$ cat src/rtl/cpu_instr_sequencer.sv
// Instruction issue engine: queues encoded instructions and drives
// them into the processor DIN/Run/Done handshake one at a time.
module cpu_instr_sequencer #(
    parameter int         DATA_W  = 16,
    parameter int         DEPTH   = 8,
    parameter logic [2:0] MVI_OP  = 3'b001,
    parameter int         TIMEOUT = 64
) (
    input  logic                       clock,
    input  logic                       reset,
    input  logic                       in_valid,
    output logic                       in_ready,
    input  logic [2:0]                 in_op,
    input  logic [2:0]                 in_rx,
    input  logic [2:0]                 in_ry,
    input  logic [DATA_W-1:0]          in_imm,
    output logic [DATA_W-1:0]          cpu_din,
    output logic                       cpu_run,
    input  logic                       cpu_done,
    input  logic                       clear_err,
    output logic                       busy,
    output logic [$clog2(DEPTH):0]     level,
    output logic [15:0]                issued_cnt,
    output logic                       timeout_err
);

    localparam int AW = $clog2(DEPTH);
    localparam int EW = DATA_W + 9;
    localparam int TW = $clog2(TIMEOUT);

    typedef enum logic [2:0] {
        IDLE,
        ISSUE,
        IMM,
        WAIT,
        ERR
    } state_t;

    state_t              state;
    logic [EW-1:0]       mem [DEPTH];
    logic [AW-1:0]       wr_ptr;
    logic [AW-1:0]       rd_ptr;
    logic [AW:0]         count;
    logic [TW-1:0]       wdog;
    logic                full;
    logic                push;
    logic                pop;
    logic [EW-1:0]       head;
    logic [2:0]          head_op;
    logic [DATA_W-1:0]   head_imm;
    logic [DATA_W-1:0]   head_word;

    assign full     = (count == (AW+1)'(DEPTH));
    assign in_ready = !full;
    assign push     = in_valid && in_ready;
    assign pop      = (state == WAIT && cpu_done) ||
                      (state == ERR && clear_err);
    assign level    = count;
    assign busy     = (state != IDLE) || (count != '0);

    // Entry layout: {op, rx, ry, imm}; the top 9 bits form the DIN word.
    assign head     = mem[rd_ptr];
    assign head_op  = head[EW-1 -: 3];
    assign head_imm = head[DATA_W-1:0];

    always_comb begin
        head_word      = '0;
        head_word[8:0] = head[EW-1 -: 9];
    end

    always_ff @(posedge clock) begin
        if (push) begin
            mem[wr_ptr] <= {in_op, in_rx, in_ry, in_imm};
        end
    end

    always_ff @(posedge clock or posedge reset) begin
        if (reset) begin
            wr_ptr <= '0;
            rd_ptr <= '0;
            count  <= '0;
        end else begin
            if (push) begin
                wr_ptr <= wr_ptr + 1'b1;
            end
            if (pop) begin
                rd_ptr <= rd_ptr + 1'b1;
            end
            case ({push, pop})
                2'b10:   count <= count + 1'b1;
                2'b01:   count <= count - 1'b1;
                default: count <= count;
            endcase
        end
    end

    always_ff @(posedge clock or posedge reset) begin
        if (reset) begin
            state       <= IDLE;
            cpu_run     <= 1'b0;
            cpu_din     <= '0;
            issued_cnt  <= '0;
            timeout_err <= 1'b0;
            wdog        <= '0;
        end else begin
            unique case (state)
                IDLE: begin
                    if (count != '0) begin
                        state   <= ISSUE;
                        cpu_run <= 1'b1;
                        cpu_din <= head_word;
                    end
                end
                ISSUE: begin
                    cpu_run <= 1'b0;
                    wdog    <= '0;
                    if (head_op == MVI_OP) begin
                        state   <= IMM;
                        cpu_din <= head_imm;
                    end else begin
                        state <= WAIT;
                    end
                end
                IMM: begin
                    state <= WAIT;
                    wdog  <= '0;
                end
                WAIT: begin
                    // Done wins over a watchdog expiry in the same cycle.
                    if (cpu_done) begin
                        state      <= IDLE;
                        issued_cnt <= issued_cnt + 16'd1;
                    end else if (wdog == TW'(TIMEOUT - 1)) begin
                        state       <= ERR;
                        timeout_err <= 1'b1;
                    end else begin
                        wdog <= wdog + 1'b1;
                    end
                end
                ERR: begin
                    if (clear_err) begin
                        state       <= IDLE;
                        timeout_err <= 1'b0;
                    end
                end
                default: begin
                    state   <= IDLE;
                    cpu_run <= 1'b0;
                end
            endcase
        end
    end

endmodule

$ cat config.mk
export PLATFORM = asap7
export DESIGN_NAME = cpu_instr_sequencer
export DESIGN_NICKNAME = d
export VERILOG_FILES = /design/src/rtl/cpu_instr_sequencer.sv
export SDC_FILE = /design/constraint.sdc
export NUM_CORES = 1
export LEC_CHECK = 0
export BUFFER_PORTS_ARGS = -buffer_cell BUFx4_ASAP7_75t_R
export CAP_MARGIN = 40
export CORE_MARGIN = 2.5
export CORE_UTILIZATION = 35
export CORNER = BC
export CTS_CLUSTER_DIAMETER = 50
export DETAILED_ROUTE_END_ITERATION = 10
export SLEW_MARGIN = 25
export SYNTH_ARGS = -nofsm -noshare
export SYNTH_HDL_FRONTEND = slang
export SYNTH_SLANG_ARGS = --single-unit
$ cat constraint.sdc
# times in ps, capacitances in fF
create_clock -name clock -period 330 [get_ports clock]
set_input_delay 49.5 -clock clock [delete_from_list [all_inputs] [get_ports clock]]
set_output_delay 49.5 -clock clock [all_outputs]
set_load 1 [all_outputs]
==> flow_summary_export.csv, run 1 <==
group,metric,value,unit
yosys,synthAdderAreaFrac,0.121,%
clock_network,cts_setup_buffers,0,
timing,maxSlewHeadroom,55.8,%
timing,min_period,305,ps
die,rows,80,
routing,num_vias,10800,
yosys,synth.top_cell.area_share,34.5,%
yosys,yosysWarnings,1,
yosys,dominantRegCellSynth,"DFFHQNx1",
place,hpwlAfterDp,2.28,mm
worst_setup_path,worst-path-buf-inv,2,
worst_setup_path,worstRegToRegCells,9,
power,powerDensity,34800,nW/µm²
routing,first_iter_violations,262,
die,die-area,728,µm²
status,status,"complete, no violations",
timing,slew_viol_final,0,
yosys,yosysUniqueCellTypes,36,
yosys,syn_area_per_cell,0.131,µm²
final_layout,diodes,0,
timing,max_freq,3.28,GHz
place,gp_congestion,0.536,
clock_network,cts_made_buffers,15,
yosys,synth_xor_area_share,2.19,%
yosys,ys_top_cells_by_area,"DFFHQNx1 34%, AO21x1 13%, DFFASRHQNx1 12%",
routing,drc,0,
worst_setup_path,timing.rr.start,"rd_ptr[0]",
flow_run,drv_cap,0,
worst_setup_path,cp_slowest_cell,"BUFx3",
timing,setup_viol,0,
die,coreArea,474,µm²
routing,drt_wl_total,3.50,mm
timing,fin_ws,24.8,ps
clock_network,root_buffer,"BUFx8",
place,dp.cells,1519,
routing,antenna_left,0,
routing,vias_per_cell,7.02,
worst_setup_path,cp_cell_sequence,"BUFx6f, BUFx3, NAND2x1, OA211x2, OR3x1, AND3x1, AO21x1, OA21x2, AO21x1",
yosys,synth-simple-area-share,23.0,%
clock_network,clockBufferDepth,3,
die,io_pins,70,
power,finalPower,6.46,mW
yosys,synth_largest_area_cell,"DFFHQNx1",
timing,hold_ws,8.88,ps
routing,post_drt_wl_per_cell,2.27,µm
clock_network,clk_latency,63,ps
min_path,hold_class,"in2reg",
yosys,synth_comb_area_leader,"simple AND/OR/NAND/NOR gates",
worst_setup_path,cp_slowest_stage_delay,51,ps
timing,post-route-period-util,92.5,%
timing,tightest_slew,141,ps
die,die_w,27.0,µm
power,ir_worst_vdd,12000,µV
min_path,hold_depth,2,
clock_network,cts.sinks,253,
worst_setup_path,startpoint,"rd_ptr[0]",
worst_setup_path,cp-start-kind,"flop",
place,dpl_worst_slack,49.6,ps
worst_setup_path,cp.required,377,ps
min_path,hold_start,"in_imm[11]",
clock_network,cts_tree,"built",
die,die_h,27.0,µm
final_layout,areaGrowthSynthToFinish,9.52,%
worst_setup_path,arrival,352,ps
grt,grt_pass1_vias,9575,
worst_setup_path,critPathTopFamily,"buffers and inverters",
final_layout,drive_gt1_share,23.6,%
yosys,synthTopCellsByCount,"257 x AO21x1, 208 x NOR2x1, 200 x DFFHQNx1, 114 x INVx1, 84 x BUFx2",
min_path,hold_end,"mem[4][11]",
worst_setup_path,critPathKind,"reg2reg",
grt,grt_pass1_wl,5.42,mm
yosys,async_flop_share,20.9,%
timing,hold_viol_final,0,
timing,final.setup_skew,6.47,ps
worst_setup_path,ff2ff_setup_slack,25,ps
worst_setup_path,r2r-end,"cpu_din[6]",
die,initial_core_util,35.7,%
timing,rsz0062_at_grt,"false",
final_layout,layout.cells.non_filler,1544,
routing,first_pass_iters,4,
yosys,synthCells,1296,
timing,setup_tns,0,ps
yosys,synth_most_common_cell,"AO21x1",
grt,track_usage,5.63,%
yosys,synth_compound_area_share,21.4,%
clock_network,cts_hold_buf,1,
grt,grt_max_degree,62,
clock_network,path_clk_slew,18,ps
yosys,syn-cell-area,169,µm²
clock_network,cts_max_level,1,
clock_network,post_cts_resized,0,
yosys,ys_ff_latch,253,
power,power.leakage,110,nW
final_layout,final_net_count,1408,
grt,overflow,0,
place,port_buffers,69,
worst_setup_path,cp_max_fo,61,
yosys,seq_area_frac_synth,46.4,%
worst_setup_path,crit_path_frequent_cell,"AO21x1",
worst_setup_path,critPathCaptureType,"flop",
[where the power goes]
| group | total (mW) | internal [mW] | switching, mW |
|---|---|---|---|
| Combinational | 3.02 | 1.70 | 1.33 |
| Clock | 0.826 | 0.421 | 0.405 |
| Sequential | 2.60 | 2.16 | 0.443 |
[cell type report]
type                            instances  area (µm²)
Fill cell                            2273         288
Clock inverter                          5       0.335
Inverter                              115        5.09
Sequential cell                       253        78.4
Timing Repair Buffer                  100        10.4
Multi-Input combinational cell        839        79.0
Tap cell                              160        4.67
Clock buffer                           19        4.96
Tie cell                               53        2.32
[state kept, by name (all words and copies together) (netlist names)]
signal	count
state	3
timeout_err	1
mem	200
cpu_run	1
level	4
cpu_din	16
issued_cnt	16
rd_ptr	3
wdog	6
wr_ptr	3
[kinds of logic after synthesis]
group	Yosys count
and+or+nand+nor	440
buffers and inverters	203
xor gates and xnor gates	23
adders and majority gates	1
DFF	253
AOI/OAI and AO/OA	375
other	1
[worst max-delay path by stage]
stage / end / cells past startpoint
2_1_floorplan: issued_cnt[15] / 7
3_3_place_gp: issued_cnt[15] / 7
3_5_place_dp: issued_cnt[15] / 7
4_1_cts: issued_cnt[15] / 7
5_1_grt: cpu_din[8] / 9
6_report: cpu_din[6] / 9
[routing by layer]
layer / vias to the layer above / track usage [%] / wire [µm]
M7: - / 0 / 0
M6: 0 / 0 / 0
M5: 0 / 1.02 / 80
M4: 54 / 1.17 / 261
M3: 451 / 10.3 / 1540
M2: 5979 / 14.9 / 1620
M1: 4362 / - / -
[layout by cell type (no fill, tap or decap), drive strengths merged]
cell type,instances
AO21,257
NOR2,208
DFFHQN,200
INV,120
BUF,119
OA211,80
NAND2,66
AND2,56
DFFASRHQN,53
TIEHI,53
OR3,47
AND3,26
OR2,23
XNOR2,20
OA21,13
OAI21,10
AOI21,9
AND4,7
OR5,4
XOR2,3
OR4,3
OA22,2
OAI22,2
AO32,1
AOI22,1
FA,1
[metrics by stage]
step	util, %	area, µm²
6_report	39.1	185
5_1_grt	39.1	185
4_1_cts	39.1	185
3_5_place_dp	38.0	180
3_3_place_gp	38.0	180
2_1_floorplan	-	171
(Power assumes the default switching activity.)
==> run 2, diff against run 1 <==
--- a/config.mk
+++ b/config.mk
@@ -7,6 +7,7 @@
 export LEC_CHECK = 0
 export BUFFER_PORTS_ARGS = -buffer_cell BUFx4_ASAP7_75t_R
 export CAP_MARGIN = 40
+export CORE_ASPECT_RATIO = 0.6
 export CORE_MARGIN = 2.5
 export CORE_UTILIZATION = 35
 export CORNER = BC
==> run 2 against run 1 <==
Effect of this change: clock power grew 2%; critical path type unchanged; register-to-register slack gained 27 ps; combinational power is essentially flat; via count grew 1.8%; non-clock buffer count shrank 1; sequential power is essentially flat; clock-buffer cell count is the same; global-route usage grew 0.32 points; worst hold slack lost 2.8 ps; core utilization is essentially flat.
==> flow_summary_export.csv, run 2 (synthesized netlist as in run 1, its figures left out) <==
group,metric,value,unit
status,status,"complete, no violations",
final_layout,layout_commonest_cell,"AO21x1",
routing,first_pass_iters,4,
timing,max_freq,3.59,GHz
timing,setup_tns,0,ps
timing,hold_viol_final,0,
clock_network,clockBufferDepth,3,
final_layout,diodes,0,
clock_network,cts_max_level,1,
clock_network,path_clk_slew,17,ps
grt,grt_max_degree,60,
die,die_h,22.0,µm
place,hpwlAfterDp,2.47,mm
final_layout,regMostFlops,"mem",
routing,post_drt_wl_per_cell,2.44,µm
power,finalPower,6.51,mW
clock_network,clk_latency,65,ps
final_layout,layout.cells.non_filler,1539,
clock_network,cts_setup_buffers,0,
worst_setup_path,cp-start-kind,"flop",
final_layout,final_net_count,1406,
routing,vias_per_cell,7.18,
die,die_w,33.4,µm
final_layout,fin_area,185,µm²
final_layout,drive_gt1_share,23.6,%
worst_setup_path,cp_max_fo,42,
routing,drc,0,
min_path,hold_class,"in2reg",
power,power.leakage,110,nW
die,die-area,735,µm²
power,ir_worst_vdd,7950,µV
timing,final.setup_skew,6.50,ps
timing,tightest_slew,125,ps
clock_network,cts_tree,"built",
timing,rsz0062_at_grt,"false",
final_layout,layout_common_cells,"257 x AO21x1, 208 x NOR2x1, 200 x DFFHQNx1",
timing,post-route-period-util,84.4,%
clock_network,cts_made_buffers,14,
place,dp.cells,1513,
die,initial_core_util,35.7,%
final_layout,finish.utilization,39.1,%
worst_setup_path,critPathCaptureType,"flop",
power,powerDensity,35100,nW/µm²
place,placed_cell_area,179,µm²
worst_setup_path,arrival,327,ps
place,port_buffers,69,
worst_setup_path,cp.required,379,ps
timing,fin_ws,51.4,ps
timing,maxSlewHeadroom,60.8,%
die,io_pins,70,
worst_setup_path,critPathKind,"reg2reg",
grt,grt_pass1_vias,9625,
grt,grt_pass1_wl,5.60,mm
clock_network,root_buffer,"BUFx8",
clock_network,post_cts_resized,0,
routing,drt_wl_total,3.75,mm
clock_network,cts_hold_buf,1,
place,gp_congestion,0.555,
routing,num_vias,11000,
timing,hold_ws,6.09,ps
final_layout,largest_reg_flops,200,
die,rows,62,
grt,track_usage,5.95,%
clock_network,cts.sinks,253,
die,coreArea,474,µm²
flow_run,drv_cap,0,
routing,antenna_left,0,
timing,min_period,279,ps
routing,first_iter_violations,248,
final_layout,areaGrowthSynthToFinish,9.51,%
timing,slew_viol_final,0,
grt,overflow,0,
timing,setup_viol,0,
place,dpl_worst_slack,53.1,ps
final_layout,top_regs,"mem: 200 flops, cpu_din: 16 flops, issued_cnt: 16 flops",
[run 2: path summary, 6_finish.rpt]
| check | slack [ps] | depth (start not counted) | end | startpoint |
|---|---|---|---|---|
| worst max register to register | 51 | 9 | cpu_din[0] | rd_ptr[0] |
| max in group asynchronous | 241 | 3 | cpu_din[7] | reset |
| min in group asynchronous | 15 | 2 | cpu_din[12] | reset |
| worst min-delay path | 6 | 3 | state[2] | clear_err |
| worst max-delay path | 51 | 9 | cpu_din[0] | rd_ptr[0] |
| worst min register to register | 42 | 2 | issued_cnt[15] | issued_cnt[15] |
[run 2: worst max-delay path: stages, from the launching register on]
cell	delay, ps
DFFASRHQNx1	47
BUFx3	25
BUFx3	30
NAND2x1	26
OA211x2	23
OR3x1	14
AND3x1	19
INVx1	7
OA211x2	30
AOI21x1	10
[run 2: cell type report]
class / count / area, µm²
clock inverter: 5 / 0.467
inverter: 115 / 5.09
multi-input combinational: 839 / 79.0
clock buffer: 19 / 4.88
tie: 53 / 2.32
timing repair buffer: 99 / 10.5
fill: 2231 / 288
tap: 156 / 4.55
sequential: 253 / 78.4
[run 2: routing by layer]
layer	wire, µm	up-vias	GRT usage, %
M1	-	4359	-
M2	1800	6092	16.3
M3	1520	533	10.1
M4	356	58	1.80
M5	75	2	0.890
M6	0	2	0
M7	0	-	0
[run 2: power by group]
part	switching (mW)	leakage, nW	internal (mW)
Combinational	1.35	67.7	1.70
Sequential	0.456	37.0	2.16
Clock	0.420	5.14	0.420
Total	2.23	110	4.28
==> run 3, diff against run 2 <==
==> constraint.sdc (replaced) <==
# times in ps, capacitances in fF
create_clock -name clock -period 225 [get_ports clock]
set_input_delay 33.75 -clock clock [delete_from_list [all_inputs] [get_ports clock]]
set_output_delay 33.75 -clock clock [all_outputs]
set_load 1 [all_outputs]
==> run 3 against run 2 <==
Effect of this change: the flow now finishes with violations (negative setup slack); wire length increased by 6.8%; non-clock buffer count increased by 127; design area increased by 8.6%; largest cell class unchanged; largest power group unchanged.
==> flow_summary_export.csv, run 3 (synthesized netlist as in run 1, its figures left out) <==
group,metric,value,unit
min_path,hold_class,"in2reg",
final_layout,final_net_count,1533,
clock_network,cts_tree,"built",
worst_setup_path,cp.required,274,ps
final_layout,fillerInstances,2307,
worst_setup_path,cp_slowest_cell,"DFFASRHQNx1",
timing,setup_tns,-366,ps
final_layout,areaGrowthSynthToFinish,18.9,%
routing,vias_per_cell,7.15,
clock_network,cts.sinks,253,
final_layout,fin_area,201,µm²
final_layout,largest_reg_flops,200,
die,io_pins,70,
routing,drt_wl_total,4.01,mm
timing,final.setup_skew,6.24,ps
clock_network,cts_made_buffers,14,
grt,overflow,0,
die,rows,62,
routing,post_drt_wl_per_cell,2.40,µm
routing,drc,0,
clock_network,clockBufferDepth,3,
clock_network,clk_latency,66,ps
worst_setup_path,critPathKind,"reg2reg",
timing,tightest_slew,81.6,ps
grt,grt_pass1_vias,10400,
die,initial_core_util,35.7,%
place,gp_congestion,0.559,
timing,hold_ws,2.54,ps
die,die_w,33.4,µm
timing,post-route-period-util,109,%
timing,setup_viol,31,
grt,track_usage,6.24,%
timing,min_period,245,ps
worst_setup_path,crit_path_frequent_cell,"BUFx6f",
timing,maxSlewHeadroom,74.5,%
power,ir_worst_vdd,13500,µV
status,violations,"negative setup slack",
worst_setup_path,cp_cell_sequence,"BUFx6f, INVx5, BUFx6f, AO21x1, OAI22x1, OR2x2, AND4x2, BUFx6f, OA21x2, AO21x1",
worst_setup_path,ff2ff_setup_slack,-20,ps
clock_network,root_buffer,"BUFx8",
die,die_h,22.0,µm
timing,slew_viol_final,0,
timing,rsz0062_at_grt,"true",
place,port_buffers,69,
routing,num_vias,11900,
power,power.leakage,126,nW
final_layout,layout_common_cells,"257 x AO21x1, 200 x DFFHQNx1, 199 x NOR2x1",
routing,first_iter_violations,235,
die,die-area,735,µm²
flow_run,drv_cap,0,
clock_network,cts_max_level,1,
worst_setup_path,critPathCaptureType,"flop",
timing,hold_viol_final,0,
die,coreArea,474,µm²
grt,grt_max_degree,54,
final_layout,top_regs,"mem: 200 flops, cpu_din: 16 flops, issued_cnt: 16 flops",
worst_setup_path,worstRegToRegCells,10,
worst_setup_path,arrival,294,ps
min_path,hold_depth,3,
place,placed_cell_area,188,µm²
worst_setup_path,cp-start-kind,"flop",
final_layout,drive_gt1_share,31.3,%
worst_setup_path,cp_slowest_stage_delay,49,ps
final_layout,finish.utilization,42.5,%
timing,max_freq,4.09,GHz
place,hpwlAfterDp,2.79,mm
status,status,"complete, but fails checks",
final_layout,layout_commonest_cell,"AO21x1",
final_layout,diodes,0,
timing,fin_ws,-19.6,ps
clock_network,path_clk_slew,16,ps
grt,grt_pass1_wl,5.88,mm
power,powerDensity,50900,nW/µm²
worst_setup_path,cp_max_fo,10,
routing,first_pass_iters,4,
routing,antenna_left,0,
final_layout,regMostFlops,"mem",
run 3: cell type report:
| class | instances | area, µm² | share of cell area, % |
|---|---|---|---|
| timing repair buffer | 226 | 24.6 | 12.2 |
| tap | 156 | 4.55 | 2.26 |
| clock buffer | 21 | 5.06 | 2.51 |
| sequential | 253 | 78.4 | 39.0 |
| multi-input combinational | 839 | 80.6 | 40.1 |
| tie | 53 | 2.32 | 1.15 |
| clock inverter | 3 | 0.525 | 0.261 |
| inverter | 115 | 5.15 | 2.56 |
run 3: repair_timing:
action                                 in CTS  in global routing
setup endpoints to repair                  55                105
endpoints found under the hold margin     202                 18
pin swaps                                  12                 19
hold buffers                               27                  1
resized for setup                          38                 31
setup buffers                              10                  6
cloned                                      5                  4
run 3: critical path: cells and delay by family (launching register included):
family	cells	cell delay [ps]
simple gates	2	53
compound gates	4	55
buf+inv	4	66
flops	1	49
run 3: where the power goes:
| part | internal (mW) | switching [mW] |
|---|---|---|
| clock network | 0.628 | 0.607 |
| logic | 2.99 | 2.19 |
| registers | 3.17 | 0.658 |
run 3: stage by stage:
step	total power, mW	cells	setup WS (ps)
CTS	10.1	1654	-17.4
floorplan	7.80	1348	-29.1
detailed placement	8.75	1589	-19.9
global placement	8.72	1589	-18.4
finish	10.2	1666	-19.6
global route	10.6	1666	-25.3
run 3: path summary, 6_finish.rpt:
check / startpoint / endpoint
setup reg to reg: rd_ptr[0] / cpu_din[14]
hold reg to reg: cpu_din[7] / cpu_din[7]
setup / recovery: rd_ptr[0] / cpu_din[14]
min in group asynchronous: reset / cpu_din[13]
hold / removal: in_imm[8] / mem[1][8]
max in group asynchronous: reset / level[0]
run 3: metal layers:
layer	track usage, %	up-vias	wire length, µm
M1	-	4613	-
M2	16.8	6654	1880
M3	10.9	577	1650
M4	2.09	60	414
M5	0.688	0	60
M6	0	0	0
M7	0	-	0
